## src/rtl/uart_tx_scheduler.sv

```systemverilog
// uart_tx_scheduler
//   Transmit-side byte queue and frame tracker for a UART. Bytes written by the
//   host are queued (single-entry THR or circular FIFO) and presented to the
//   transmitter on tx_data. A small FSM tracks whether a frame is in flight so
//   that temt reports a fully drained transmitter.
//
// Build option
//   UART_TX_FIFO_EN : when defined, FIFO_DEPTH-entry storage is built and
//                     fifo_en selects FIFO (1) or single-entry THR (0) mode.
//                     When undefined, only the single THR exists and fifo_en
//                     is ignored.
//
// Parameters
//   FIFO_DEPTH     FIFO entries, power of two, 2..64
//
// Ports
//   pclk           clock
//   presetn        asynchronous reset, active-low
//   utrst          synchronous transmitter soft reset (flush + FSM to IDLE)
//   thr_wr         write strobe, wdata sampled when high
//   wdata[7:0]     write data
//   fifo_en        FIFO mode select (a change flushes the queue)
//   tx_fifo_clr    synchronous queue flush
//   tsr_load       transmitter load pulse, pops the head entry
//   transmit_edge  baud tick from the transmit divider
//   shift_cnt_eq   transmitter frame-complete compare
//   thre           queue empty
//   tx_data[7:0]   head-of-queue byte, 8'h00 when empty
//   temt           queue empty and no frame in flight
//   tx_level[6:0]  queued byte count
//   tx_overrun     one-cycle pulse when a write is dropped
//   thre_int       one-cycle pulse when thre rises
//
// FSM states
//   state | meaning
//   IDLE  | no frame in flight
//   BUSY  | transmitter shifting a frame
module uart_tx_scheduler #(
    parameter int FIFO_DEPTH = 16
) (
    input  logic       pclk,
    input  logic       presetn,
    input  logic       utrst,
    input  logic       thr_wr,
    input  logic [7:0] wdata,
    input  logic       fifo_en,
    input  logic       tx_fifo_clr,
    input  logic       tsr_load,
    input  logic       transmit_edge,
    input  logic       shift_cnt_eq,
    output logic       thre,
    output logic [7:0] tx_data,
    output logic       temt,
    output logic [6:0] tx_level,
    output logic       tx_overrun,
    output logic       thre_int
);

    localparam int CW = $clog2(FIFO_DEPTH) + 1;

    typedef enum logic {
        IDLE = 1'b0,
        BUSY = 1'b1
    } state_t;

    state_t          state;
    state_t          state_nx;
    logic [CW-1:0]   count;
    logic [CW-1:0]   count_nx;
    logic [CW-1:0]   depth_eff;
    logic            mode_chg;
    logic            flush;
    logic            load_ok;
    logic            full;
    logic            push;
    logic            pop;
    logic            thre_nx;

`ifdef UART_TX_FIFO_EN
    localparam int PW = $clog2(FIFO_DEPTH);

    logic [7:0]    mem [FIFO_DEPTH];
    logic [PW-1:0] wr_ptr;
    logic [PW-1:0] rd_ptr;
    logic          mode_q;

    // mode_q holds the mode the current queue contents were written under;
    // any difference from fifo_en means the mode just changed.
    assign mode_chg  = fifo_en ^ mode_q;
    assign depth_eff = mode_q ? CW'(FIFO_DEPTH) : CW'(1);

    // In THR mode the pointers stay pinned at entry 0.
    always_ff @(posedge pclk or negedge presetn) begin
        if (!presetn) begin
            wr_ptr <= '0;
            rd_ptr <= '0;
            mode_q <= 1'b0;
        end else begin
            mode_q <= fifo_en;
            if (flush) begin
                wr_ptr <= '0;
                rd_ptr <= '0;
            end else begin
                if (push) wr_ptr <= mode_q ? wr_ptr + PW'(1) : '0;
                if (pop)  rd_ptr <= mode_q ? rd_ptr + PW'(1) : '0;
            end
        end
    end

    always_ff @(posedge pclk) begin
        if (push) mem[wr_ptr] <= wdata;
    end

    assign tx_data = thre ? 8'h00 : mem[rd_ptr];
`else
    logic [7:0] thr_q;
    logic       unused_fifo_en;

    assign unused_fifo_en = fifo_en;
    assign mode_chg       = 1'b0;
    assign depth_eff      = CW'(1);

    always_ff @(posedge pclk) begin
        if (push) thr_q <= wdata;
    end

    assign tx_data = thre ? 8'h00 : thr_q;
`endif

    assign flush   = utrst | tx_fifo_clr | mode_chg;
    // A load against an empty queue is a no-op for both queue and FSM.
    assign load_ok = tsr_load & (count != '0);
    assign full    = (count == depth_eff);
    assign pop     = ~flush & load_ok;
    // A same-cycle pop frees the slot, so a write into a full queue still lands.
    assign push    = ~flush & thr_wr & (~full | load_ok);

    assign count_nx = flush ? '0 : count + CW'(push) - CW'(pop);
    assign thre_nx  = (count_nx == '0);

    // Flushes from tx_fifo_clr or a mode change leave the FSM alone; only
    // utrst forces it back to IDLE.
    always_comb begin
        state_nx = state;
        if (utrst) begin
            state_nx = IDLE;
        end else begin
            case (state)
                IDLE: if (load_ok) state_nx = BUSY;
                BUSY: begin
                    if (load_ok)
                        state_nx = BUSY;
                    else if (transmit_edge && shift_cnt_eq && !tsr_load)
                        state_nx = IDLE;
                end
                default: state_nx = IDLE;
            endcase
        end
    end

    always_ff @(posedge pclk or negedge presetn) begin
        if (!presetn) begin
            state      <= IDLE;
            count      <= '0;
            thre       <= 1'b1;
            temt       <= 1'b1;
            tx_overrun <= 1'b0;
            thre_int   <= 1'b0;
        end else begin
            state      <= state_nx;
            count      <= count_nx;
            thre       <= thre_nx;
            temt       <= thre_nx & (state_nx == IDLE);
            tx_overrun <= ~flush & thr_wr & ~push;
            thre_int   <= thre_nx & ~thre;
        end
    end

    // count never exceeds FIFO_DEPTH, so the level needs no saturation logic.
    assign tx_level = 7'(count);

endmodule

```

## config.mk

```make
export PLATFORM = asap7
export DESIGN_NAME = uart_tx_scheduler
export DESIGN_NICKNAME = d
export VERILOG_FILES = /design/src/rtl/uart_tx_scheduler.sv
export SDC_FILE = /design/constraint.sdc
export NUM_CORES = 1
export LEC_CHECK = 0
export ABC_AREA = 1
export BUFFER_PORTS_ARGS = -buffer_cell BUFx2_ASAP7_75t_R
export CORE_ASPECT_RATIO = 0.75
export CORE_MARGIN = 1.5
export CORE_UTILIZATION = 52
export CORNER = BC
export CTS_CLUSTER_DIAMETER = 15
export CTS_CLUSTER_SIZE = 28
export DETAILED_ROUTE_END_ITERATION = 6
export MAX_ROUTING_LAYER = M5
export PLACE_DENSITY = 0.78
export SYNTH_ARGS = -nofsm -noshare
export SYNTH_HDL_FRONTEND = slang
export SYNTH_SLANG_ARGS = --single-unit
```

## constraint.sdc

```tcl
# times in ps, capacitances in fF
create_clock -name pclk -period 390 [get_ports pclk]
set_input_delay 19.5 -clock pclk [delete_from_list [all_inputs] [get_ports pclk]]
set_output_delay 19.5 -clock pclk [all_outputs]
set_load 10 [all_outputs]
```

; ---- Yosys cells after proc, flatten, opt, wreduce, memory -nomap -nowiden
; Index checks and enable logic that the tools add are counted.
; Widths: inputs -> output; s select.
[classes]
n_addsub = 2
n_mux = 7
n_reduce_logical = 5
bitwise = 15
eq_ne = 1
[op_table]
columns = cell, n
row1 = $mux 8, 1
row2 = $and 1x1->1, 7
row3 = $not 1->1, 6
row4 = $add 5x1->5, 1
row5 = $eq 5x1->1 const B, 1
row6 = $logic_not 5->1, 1
row7 = $mux 5, 1
row8 = $reduce_bool 5->1, 1
row9 = $sub 5x1->5, 1
row10 = $mux 1, 4
row11 = $logic_and 1x1->1, 2
row12 = $or 1x1->1, 2
row13 = $pmux 1 s2, 1
row14 = $logic_not 1->1, 1
[totals]
register_bits = 18
elab_cells = 37

; ---- Depth between registers and ports, before layout
; Gate-level depths: netlist of run 1.
[depth]
ltp_word = 9
depth_mapped = 17
depth_no_buf = 16

; ---- Worst setup path after synthesis of run 1
; Ideal clock, no wire load.
[synth_timing]
kind = register to register
from = register count[1]
to = register thre_int
t_required_ps = 374.8
stages_incl_launch_ff = 17
path_slack_ps = 88.2
t_arrival_ps = 286.5
period_less_slack_ps = 301.8
setup_time_ps = 15.2
cell_sequence = DFFASRHQNx1 -> BUFx3 -> NAND3x2 -> OAI21x1 -> INVx4 -> NAND2x1 -> NAND2x1 -> AND2x2 -> FAx1 -> XOR2x2 -> NAND2x1 -> INVx2 -> NOR2x1 -> OAI21x1 -> AOI21x1 -> OAI21x1 -> NOR2x1
[synth_via]
elab_chain_cells = 9
[synth_lines]
columns = element, line_no
row1 = start: declaration, 68  ; logic [CW-1:0] count;
row2 = start signal: assignment, 171  ; count <= count_nx;
row3 = $reduce_bool 5->1 / $eq 5x1->1 (equally long branches), "132, 133"
row4 = $and 1x1->1 / $not 1->1 (equally long branches), "132, 136"
row5 = $or 1x1->1, 136  ; assign push = ~flush & thr_wr & (~full | load_ok);
row6 = $and 1x1->1, 136
row7 = $add 5x1->5, 138  ; assign count_nx = flush ? '0 : count + CW'(push) - CW'(pop);
row8 = $sub 5x1->5 *, 138
row9 = $mux 5 *, 138
row10 = via count_nx[2], 69  ; logic [CW-1:0] count_nx;
row11 = $logic_not 5->1 *, 139  ; assign thre_nx = (count_nx == '0);
row12 = $and 1x1->1 *, 175  ; thre_int <= thre_nx & ~thre;
row13 = end signal: assignment, 175
row14 = end: declaration, 56  ; output logic thre_int
; Mark *: on every way through the listed nets, which the timed path passes. The rest lies on a longest branch.
; A chain may end at the register's enable or synchronous reset.

; ---- Worst setup path after layout of run 1
[layout_timing]
from = register count[1]
to = register temt
[layout_via]
elab_chain_cells = 9
[layout_lines]
columns = element, line_no
row1 = $reduce_bool 5->1 / $eq 5x1->1 (equally long branches), "132, 133"
row2 = $and 1x1->1 / $not 1->1 (equally long branches), "132, 136"
row3 = $or 1x1->1, 136
row4 = $and 1x1->1, 136
row5 = $add 5x1->5, 138
row6 = $sub 5x1->5 *, 138
row7 = $mux 5 *, 138
row8 = via count_nx[2], 69
row9 = $logic_not 5->1 *, 139
row10 = $and 1x1->1 *, 173  ; temt <= thre_nx & (state_nx == IDLE);
row11 = end signal: assignment, 173
row12 = end: declaration, 53  ; output logic temt,
; Marked as above.

==> metrics.csv, run 1 <==
stage;metric;value;unit
run_status;status;finished clean;
cts;clk sinks;18;
global_routing;Total GRT Usage;6.575;%
critical_path;Buf+Inv Stages, Crit Path;2;
sta;setup TNS;0;ps
routing;Total Routed Length;274;um
sta;Final Max Tran Viols;0;
routing;ANT nets after route;0;
floorplan;Initial Util;56.85;%
floorplan;Boundary Pins;36;
sta;final hold vios;0;
sta;fmax;3000;MHz
critical_path;slowest stage delay, CP;71;ps
place;Detailed Place HPWL;232.9;um
logic_synthesis;Mapped Cells;117;
floorplan;Die W;9.253;um
logic_synthesis;Yosys reg bits;18;
logic_synthesis;register area share after synthesis;40.15;%
power_and_ir_drop;Clk pwr share;26.1;%
floorplan;Chip Height;7.690;um
global_routing;first-pass GRT wire length;466;um
floorplan;core footprint;26.83;um2
final_layout;Layout area overhead;27.53;%
routing;WL/cell;1.377;um
critical_path;Worst Setup Start Kind;register;
worst_hold_path;worst hold path type;in -> reg;
logic_synthesis;Mapped Area;15.25;um2
routing;Detailed Routing Iterations Pass 1;2;
final_layout;FILL cells;156;
cts;root buf cell;BUFx2;
critical_path;Max FO, Critical Path;17;
critical_path;Worst EP arrival;354;ps
sta;post-layout minimum cycle time;333.3;ps
routing;Iteration-0 DRC Markers;14;
final_layout;ANT cells;0;
cts;post-cts resize count;0;
global_routing;vias in the first global route;1067;
power_and_ir_drop;P per Cell Area;7588;nW/um2
cts;CTS HTree Levels;1;
place;GP Congestion;0.5554;
cts;CTS Buffer Depth;2;
power_and_ir_drop;Worst IR Drop VDD;2.437;mV
power_and_ir_drop;Pint;0.09706;mW
critical_path;family with the most delay on the worst path;simple AND/OR/NAND/NOR gates;
sta;Slew headroom;79.03;%
logic_synthesis;synthesized area per cell;0.1304;um2
global_routing;global route overflow;0;
critical_path;Setup crit end kind;register;
final_layout;final core utilization;72.50;%
power_and_ir_drop;total power;0.1476;mW
final_layout;most frequent cells in the layout;45 x BUFx2, 28 x NOR2x1, 13 x INVx1;
routing;Remaining DRCs;0;
power_and_ir_drop;Logic pwr share;25.9;%
floorplan;die area;71.16;um2
sta;Setup Skew;2.640;ps
cts;CTS tree;done;
cts;Worst-Skew Late Latency;33;ps
final_layout;nets;186;
place;Buffers on Ports;32;
power_and_ir_drop;Sw Ratio;34.22;%
cts;clk slew on worst S/H paths;23;ps
power_and_ir_drop;Pleak;10.35;nW
logic_synthesis;Ys Warns;1;
critical_path;crit-path cells;NAND3x2, OAI21x1, INVx4, NAND2x1, NAND2x1, AND2x2, FAx1, XOR2x2, NAND2x1, INVx2, NOR2x1, OAI21x1, AOI21x1, OAI21x1, NOR2x1;
sta;Tcrit/Tclk final;85.46;%
critical_path;slowest cell on the critical path;DFFASRHQNx1;
routing;via count;1030;
final_layout;share of cells above drive strength 1;37.72;%
sta;# setup viols final;0;
sta;RSZ-0062 raised after global routing;no;
routing;Vias/cell;5.176;
power_and_ir_drop;sequential share of power;48.0;%
run;MaxCap Viol Count;0;
final_layout;commonest non-fill, non-tap cell in the layout;BUFx2;
cts;CTS Buf Count;3;
floorplan;floorplan row count;16;
logic_synthesis;distinct cell type count after synthesis;29;
critical_path;Worst Setup Path Type;reg -> reg;
critical_path;Worst Path Required;410;ps
power_and_ir_drop;NetSw;0.05051;mW
global_routing;largest net degree at the start of global routing;18;
sta;Worst Max-Slew Pin Slew;67.12;ps
[through the flow]
step	hold slack [ps]	instances	cell area (um2)	setup WS, ps
floorplan	-6.292	127	15.69	88.24
finish	5.931	199	19.45	56.69
global placement	23.84	185	18.39	59.46
detailed placement	23.74	185	18.39	58.97
CTS	4.937	199	19.45	54.15
global route	4.124	199	19.45	42.91
[area by class of cell]
type,instances,area (um2),area share (%)
Multi-Input combinational cell,72,7.523,38.68
Sequential cell,18,6.124,31.48
Timing Repair Buffer,42,3.062,15.74
Inverter,19,0.9477,4.873
Tap cell,32,0.9331,4.798
Tie cell,12,0.5249,2.699
Clock buffer,4,0.3353,1.724
[flip-flops by register name, indices dropped and copies added, names as in the netlist]
name        cells
thre_int        1
thre            1
state           1
temt            1
count           5
thr_q           8
tx_overrun      1
[synthesized netlist by cell type, drive strengths merged]
| cell | count | area [um2] |
|---|---|---|
| NOR2 | 29 | 2.595 |
| INV | 19 | 0.9477 |
| DFFASRHQN | 10 | 3.791 |
| AO21 | 8 | 0.6998 |
| DFFHQN | 8 | 2.333 |
| NAND2 | 8 | 0.7582 |
| OAI21 | 7 | 0.8165 |
| AOI21 | 6 | 0.6998 |
| BUF | 6 | 0.5686 |
| AND2 | 4 | 0.4082 |
| NAND3 | 2 | 0.4520 |
| XOR2 | 2 | 0.3208 |
| AND3 | 1 | 0.08748 |
| AND4 | 1 | 0.1021 |
| FA | 1 | 0.2041 |
| NOR3 | 1 | 0.1604 |
| OA21 | 1 | 0.1021 |
| OR4 | 1 | 0.1166 |
| TIEHI | 1 | 0.04374 |
| TIELO | 1 | 0.04374 |
[power groups by stage]
stage	Sequential [mW]	Combinational, mW	Clock [mW]
2_1_floorplan	0.0722	0.0290	0
3_3_place_gp	0.0728	0.0357	0
3_5_place_dp	0.0729	0.0362	0
4_1_cts	0.0709	0.0384	0.0396
5_1_grt	0.0713	0.0398	0.0421
6_report	0.0709	0.0382	0.0385
[cell families after synthesis]
logic type               share of synthesized area (%)
adder cells (fa/ha/maj)                          1.338
XOR/XNOR                                         2.103
buffers and inverters                            9.943
AND/OR/NAND/NOR                                  30.69
other                                           0.5736
flip-flops                                       40.15
AO/OA/AOI/OAI                                    15.20
[routing by layer]
metal / share of wire, % / vias to the layer above / GRT usage, % / wire, um
M4: 9.5 / 20 / 2.552 / 26
M7: 0 / - / - / 0
M2: 39 / 524 / 10.57 / 108
M3: 44 / 48 / 9.646 / 120
M1: - / 438 / - / -
M6: 0 / 0 / - / 0
M5: 6.9 / 0 / 1.875 / 19
[worst min-delay path, cell delays in order]
cell and delay [ps]:
BUFx2 14, INVx1 6, OA21x2 13
[final timing paths]
kind | start | to | slack (ps) | depth (start not counted)
min in group asynchronous | presetn | count[4] | 6 | 3
hold / removal | utrst | state | 6 | 3
max in group asynchronous | presetn | temt | 358 | 3
setup / recovery | count[1] | temt | 57 | 15
setup reg to reg | count[1] | temt | 57 | 15
hold reg to reg | thr_q[0] | thr_q[0] | 52 | 2
[what timing repair did]
item | 4_1_cts | 5_1_grt
setup buffers | 0 | 0
hold buffers | 10 | 0
endpoints found under the setup margin | 0 | 0
endpoints found under the hold margin | 18 | 0
Note: power is estimated with default switching activity, not from simulation.
==> run 2, diff against run 1 <==
- CORE_ASPECT_RATIO: 0.75 -> not set
==> run 2 against run 1 <==
Net effect:
- die area shrank 0.48%
- power grew 0.28%
- non-clock buffer count stayed put
- sequential cell count unchanged
- critical endpoint is now thre_int
- largest cell class unchanged
==> metrics.csv, run 2 (synthesis results as in run 1) <==
stage;metric;value;unit
global_routing;global route overflow;0;
run;MaxCap Viol Count;0;
place;Buffers on Ports;32;
place;GP Congestion;0.5063;
cts;root buf cell;BUFx2;
critical_path;Worst EP arrival;356;ps
final_layout;max FFs per register;8;
sta;final hold vios;0;
cts;CTS HTree Levels;1;
critical_path;Critical R2R Capture;thre_int;
final_layout;Largest regs;thr_q x8, count x5;
sta;RSZ-0062 raised after global routing;no;
critical_path;family with the most delay on the worst path;simple AND/OR/NAND/NOR gates;
routing;Iteration-0 DRC Markers;29;
sta;# setup viols final;0;
final_layout;area of the multi-input gates;7.523;um2
global_routing;Total GRT Usage;6.844;%
critical_path;r2r setup slk;55;ps
cts;CTS tree;done;
floorplan;Die W;8.415;um
sta;Worst Max-Slew Pin Slew;67.35;ps
sta;Slew headroom;78.95;%
final_layout;Layout area overhead;28.68;%
global_routing;largest net degree at the start of global routing;18;
worst_hold_path;hold worst-path end;state;
final_layout;Largest Register;thr_q;
critical_path;crit-path cells;NAND3x2, OAI21x1, INVx4, NAND2x1, NAND2x1, AND2x2, FAx1, XOR2x2, NAND2x1, INVx2, NOR2x1, OAI21x1, AOI21x1, OAI21x1, NOR2x1;
power_and_ir_drop;Worst IR Drop VDD;4.133;mV
sta;fmax;2986;MHz
critical_path;Setup crit end kind;register;
critical_path;slowest stage delay, CP;71;ps
sta;Final WS setup;55.07;ps
critical_path;Worst Path Required;411;ps
power_and_ir_drop;Pleak;10.35;nW
critical_path;Worst Setup Path Type;reg -> reg;
worst_hold_path;worst hold path type;in -> reg;
cts;postcts setup bufs;0;
cts;clk slew on worst S/H paths;23;ps
cts;clk sinks;18;
power_and_ir_drop;P per Cell Area;7541;nW/um2
final_layout;share of cells above drive strength 1;37.72;%
critical_path;Max FO, Critical Path;17;
global_routing;M4 Usage GRT;2.129;%
routing;WL/cell;1.351;um
sta;Tcrit/Tclk final;85.88;%
final_layout;most frequent cells in the layout;45 x BUFx2, 28 x NOR2x1, 13 x INVx1;
routing;Vias/cell;5.049;
place;pre-CTS setup slack;58.81;ps
final_layout;ANT cells;0;
critical_path;Worst Setup Start Kind;register;
sta;post-layout minimum cycle time;334.9;ps
global_routing;M3 Resource Use GR;10.78;%
floorplan;die area;70.81;um2
final_layout;commonest non-fill, non-tap cell in the layout;BUFx2;
floorplan;Initial Util;55.05;%
run_status;status;finished clean;
critical_path;Buf+Inv Stages, Crit Path;2;
cts;Worst-Skew Late Latency;33;ps
worst_hold_path;HP Start;utrst;
routing;ANT nets after route;0;
sta;Setup Skew;1.927;ps
routing;via count;1035;
global_routing;first-pass GRT wire length;476;um
place;Detailed Place HPWL;232.7;um
cts;CTS Buffer Depth;2;
global_routing;vias in the first global route;1098;
final_layout;nets;186;
floorplan;core footprint;27.70;um2
final_layout;register area;6.124;um2
sta;Final Max Tran Viols;0;
global_routing;routing usage on M2;9.973;%
routing;Remaining DRCs;0;
critical_path;reg-to-reg startpoint;count[1];
worst_hold_path;Worst Hold Depth;3;
critical_path;reg2reg path depth;15;
floorplan;Boundary Pins;36;
critical_path;slowest cell on the critical path;DFFASRHQNx1;
routing;Detailed Routing Iterations Pass 1;3;
floorplan;floorplan row count;19;
sta;setup TNS;0;ps
global_routing;busiest grt layer;M3;
cts;CTS Buf Count;3;
routing;Total Routed Length;277;um
floorplan;Chip Height;8.415;um
final_layout;FILL cells;158;
==> run 2: cell counts in the layout (fill, tap and decap cells not counted) <==
No cell type changed its count.
==> run 2: layout make-up <==
| type | count | area share [%] |
|---|---|---|
| inverters | 19 | 4.829 |
| repair buffers | 42 | 15.60 |
| tie cells | 12 | 2.675 |
| multi-input cells | 72 | 38.34 |
| well taps | 38 | 5.646 |
| flip-flops and latches | 18 | 31.20 |
| clock buffers | 4 | 1.709 |
==> run 2: per-layer routing <==
| metal | share of wire [%] | routed length [um] | up-vias |
|---|---|---|---|
| M7 | 0 | 0 | - |
| M6 | 0 | 0 | 0 |
| M5 | 10 | 28 | 0 |
| M4 | 8.7 | 24 | 24 |
| M3 | 45 | 125 | 50 |
| M2 | 35 | 98 | 523 |
| M1 | - | - | 438 |
==> run 2: timing repair <==
item,4_1_cts,5_1_grt
endpoints found under the setup margin,0,0
gates resized for setup,0,0
endpoints found under the hold margin,18,0
hold buffers,10,0
==> run 2: through the flow <==
step | power, mW | hold slack (ps) | area [um2] | utilization (%) | std cells
after floorplan | 0.1012 | -6.292 | 15.69 | - | 127
after global placement | 0.1085 | 24.22 | 18.56 | 67.00 | 191
after detailed placement | 0.1092 | 23.89 | 18.56 | 67.00 | 191
after CTS | 0.1493 | 4.692 | 19.62 | 70.84 | 205
after global routing | 0.1527 | 4.415 | 19.62 | 70.84 | 205
final | 0.1480 | 5.526 | 19.62 | 70.84 | 205
==> run 2: how the worst max path moves through the flow <==
stage	from	endpoint	slack, ps	cells after the start
floorplan	count[1]	thre_int	88	16
global placement	count[1]	temt	60	15
detailed placement	count[1]	thre_int	59	15
CTS	count[1]	thre_int	54	15
global route	count[1]	thre_int	39	15
finish	count[1]	thre_int	55	15
==> run 2: worst min-delay path, cell delays in order <==
cell    delay, ps
BUFx2          14
INVx1           6
OA21x2         13
==> run 2: report_power, final <==
part	switching, mW	internal (mW)
Clock	0.0222	0.0166
Combinational	0.0228	0.0155
Sequential	0.00596	0.0650
==> run 3, diff against run 2 <==
- clock period: 390 -> 370 ps (I/O delays scaled with it)
==> run 3 against run 2 <==
Net effect:
- sequential power grew 4.9%
- first-iteration DRC count shrank 45%
- fmax grew 0.88%
- worst hold slack lost 1.3 ps
- die area is the same
- clock power grew 6.7%
- critical endpoint unchanged
- highest routed layer unchanged
==> metrics.csv, run 3 (synthesis results as in run 1) <==
stage;metric;value;unit
run_status;status;finished clean;
critical_path;Worst EP arrival;353;ps
cts;Worst-Skew Late Latency;33;ps
sta;fmax;3012;MHz
place;placed inst area;18.74;um2
floorplan;core footprint;27.70;um2
critical_path;reg-to-reg startpoint;count[2];
routing;ANT nets after route;0;
critical_path;r2r setup slk;38;ps
cts;root buf cell;BUFx2;
cts;post-cts resize count;0;
sta;Slew headroom;79.77;%
routing;Iteration-0 DRC Markers;16;
routing;Total Routed Length;281;um
cts;postcts setup bufs;0;
routing;Remaining DRCs;0;
sta;Worst Max-Slew Pin Slew;64.72;ps
critical_path;reg2reg path depth;15;
global_routing;largest net degree at the start of global routing;18;
final_layout;nets;188;
final_layout;ANT cells;0;
final_layout;commonest non-fill, non-tap cell in the layout;BUFx2;
sta;setup TNS;0;ps
routing;WL/cell;1.357;um
sta;# setup viols final;0;
critical_path;critical path startpoint;count[2];
final_layout;post-route cell area;19.80;um2
power_and_ir_drop;total power;0.1565;mW
floorplan;Chip Height;8.415;um
sta;Tcrit/Tclk final;89.73;%
floorplan;Initial Util;55.05;%
cts;clk slew on worst S/H paths;24;ps
routing;via count;1071;
routing;M2 wire length;105;um
final_layout;max FFs per register;8;
sta;Setup Skew;2.341;ps
floorplan;Boundary Pins;36;
critical_path;Max FO, Critical Path;17;
cts;CTS Hold Bufs;10;
sta;post-layout minimum cycle time;332.0;ps
sta;final hold vios;0;
power_and_ir_drop;Pleak;10.65;nW
power_and_ir_drop;P per Cell Area;7904;nW/um2
cts;CTS Buffer Depth;2;
final_layout;share of cells above drive strength 1;38.46;%
floorplan;floorplan row count;19;
routing;wire length on M3;132;um
sta;Final Max Tran Viols;0;
final_layout;Layout area overhead;29.82;%
place;Buffers on Ports;32;
global_routing;vias in the first global route;1097;
critical_path;Worst Setup Start Kind;register;
global_routing;Total GRT Usage;6.870;%
critical_path;Critical R2R Capture;thre_int;
critical_path;Setup crit end kind;register;
cts;CTS tree;done;
sta;RSZ-0062 raised after global routing;no;
place;Detailed Place HPWL;234.9;um
power_and_ir_drop;Worst IR Drop VDD;5.289;mV
critical_path;Worst Path Required;391;ps
worst_hold_path;worst hold path type;in -> async;
critical_path;Worst Setup Path Type;reg -> reg;
cts;CTS Buf Count;3;
cts;CTS HTree Levels;1;
routing;Detailed Routing Iterations Pass 1;2;
cts;clk sinks;18;
place;GP Congestion;0.5072;
final_layout;Largest regs;thr_q x8, count x5;
final_layout;most frequent cells in the layout;45 x BUFx2, 28 x NOR2x1, 13 x INVx1;
final_layout;Largest Register;thr_q;
floorplan;die area;70.81;um2
run;MaxCap Viol Count;0;
routing;Vias/cell;5.174;
floorplan;Die W;8.415;um
critical_path;Worst Setup EP;thre_int;
global_routing;global route overflow;0;
routing;Detail Route M4 WL;22;um
global_routing;first-pass GRT wire length;479;um
## run 3: worst max-delay path, cell delays in order (launching register included)
cell         delay [ps]
DFFASRHQNx1          69
NAND3x2              15
OAI21x1              25
INVx4                21
NAND2x1              20
NAND2x1              11
AND2x2               19
FAx1                 31
XOR2x2               29
NAND2x1               9
INVx2                 7
NOR2x1                9
OAI21x1              10
AOI21x1              13
OAI21x1              16
NOR2x1                9
## run 3: per-layer routing
metal  vias up  part of all wire [%]  track usage (%)
M6           0                     0                -
M2         557                    37            10.55
M3          49                    47            10.96
M7           -                     0                -
M1         442                     -                -
M4          23                   7.8            2.306
M5           0                   7.1            1.863
## run 3: final cells by class
type / instances / area (um2)
clock buffers: 4 / 0.3353
fillers: 165 / 7.902
inverters: 19 / 0.9477
multi-input cells: 72 / 7.523
flip-flops and latches: 18 / 6.124
well taps: 38 / 1.108
tie cells: 12 / 0.5249
repair buffers: 44 / 3.237
## run 3: power by group
group	switching [mW]	total (mW)	internal, mW
registers	0.00596	0.0744	0.0685
clock network	0.0239	0.0414	0.0175
logic	0.0241	0.0406	0.0165
## run 3: worst min path at each step
stage | slack, ps | to | from | depth (start not counted)
after global routing | 3 | state | utrst | 3
after CTS | 4 | state | utrst | 3
after detailed placement | 23 | count[3] | presetn | 1
after global placement | 23 | count[3] | presetn | 1
after floorplan | -7 | temt | presetn | 0
final | 4 | count[3] | presetn | 3
## run 3: per-stage QoR
| stage | std cells | setup WS, ps | hold WS [ps] | util [%] |
|---|---|---|---|---|
| 6_report | 207 | 37.98 | 4.259 | 71.47 |
| 3_5_place_dp | 193 | 42.84 | 23.08 | 67.63 |
| 4_1_cts | 207 | 37.93 | 3.803 | 71.47 |
| 5_1_grt | 207 | 23.04 | 2.572 | 71.47 |
| 2_1_floorplan | 127 | 68.24 | -7.292 | - |
| 3_3_place_gp | 193 | 45.84 | 23.22 | 67.63 |
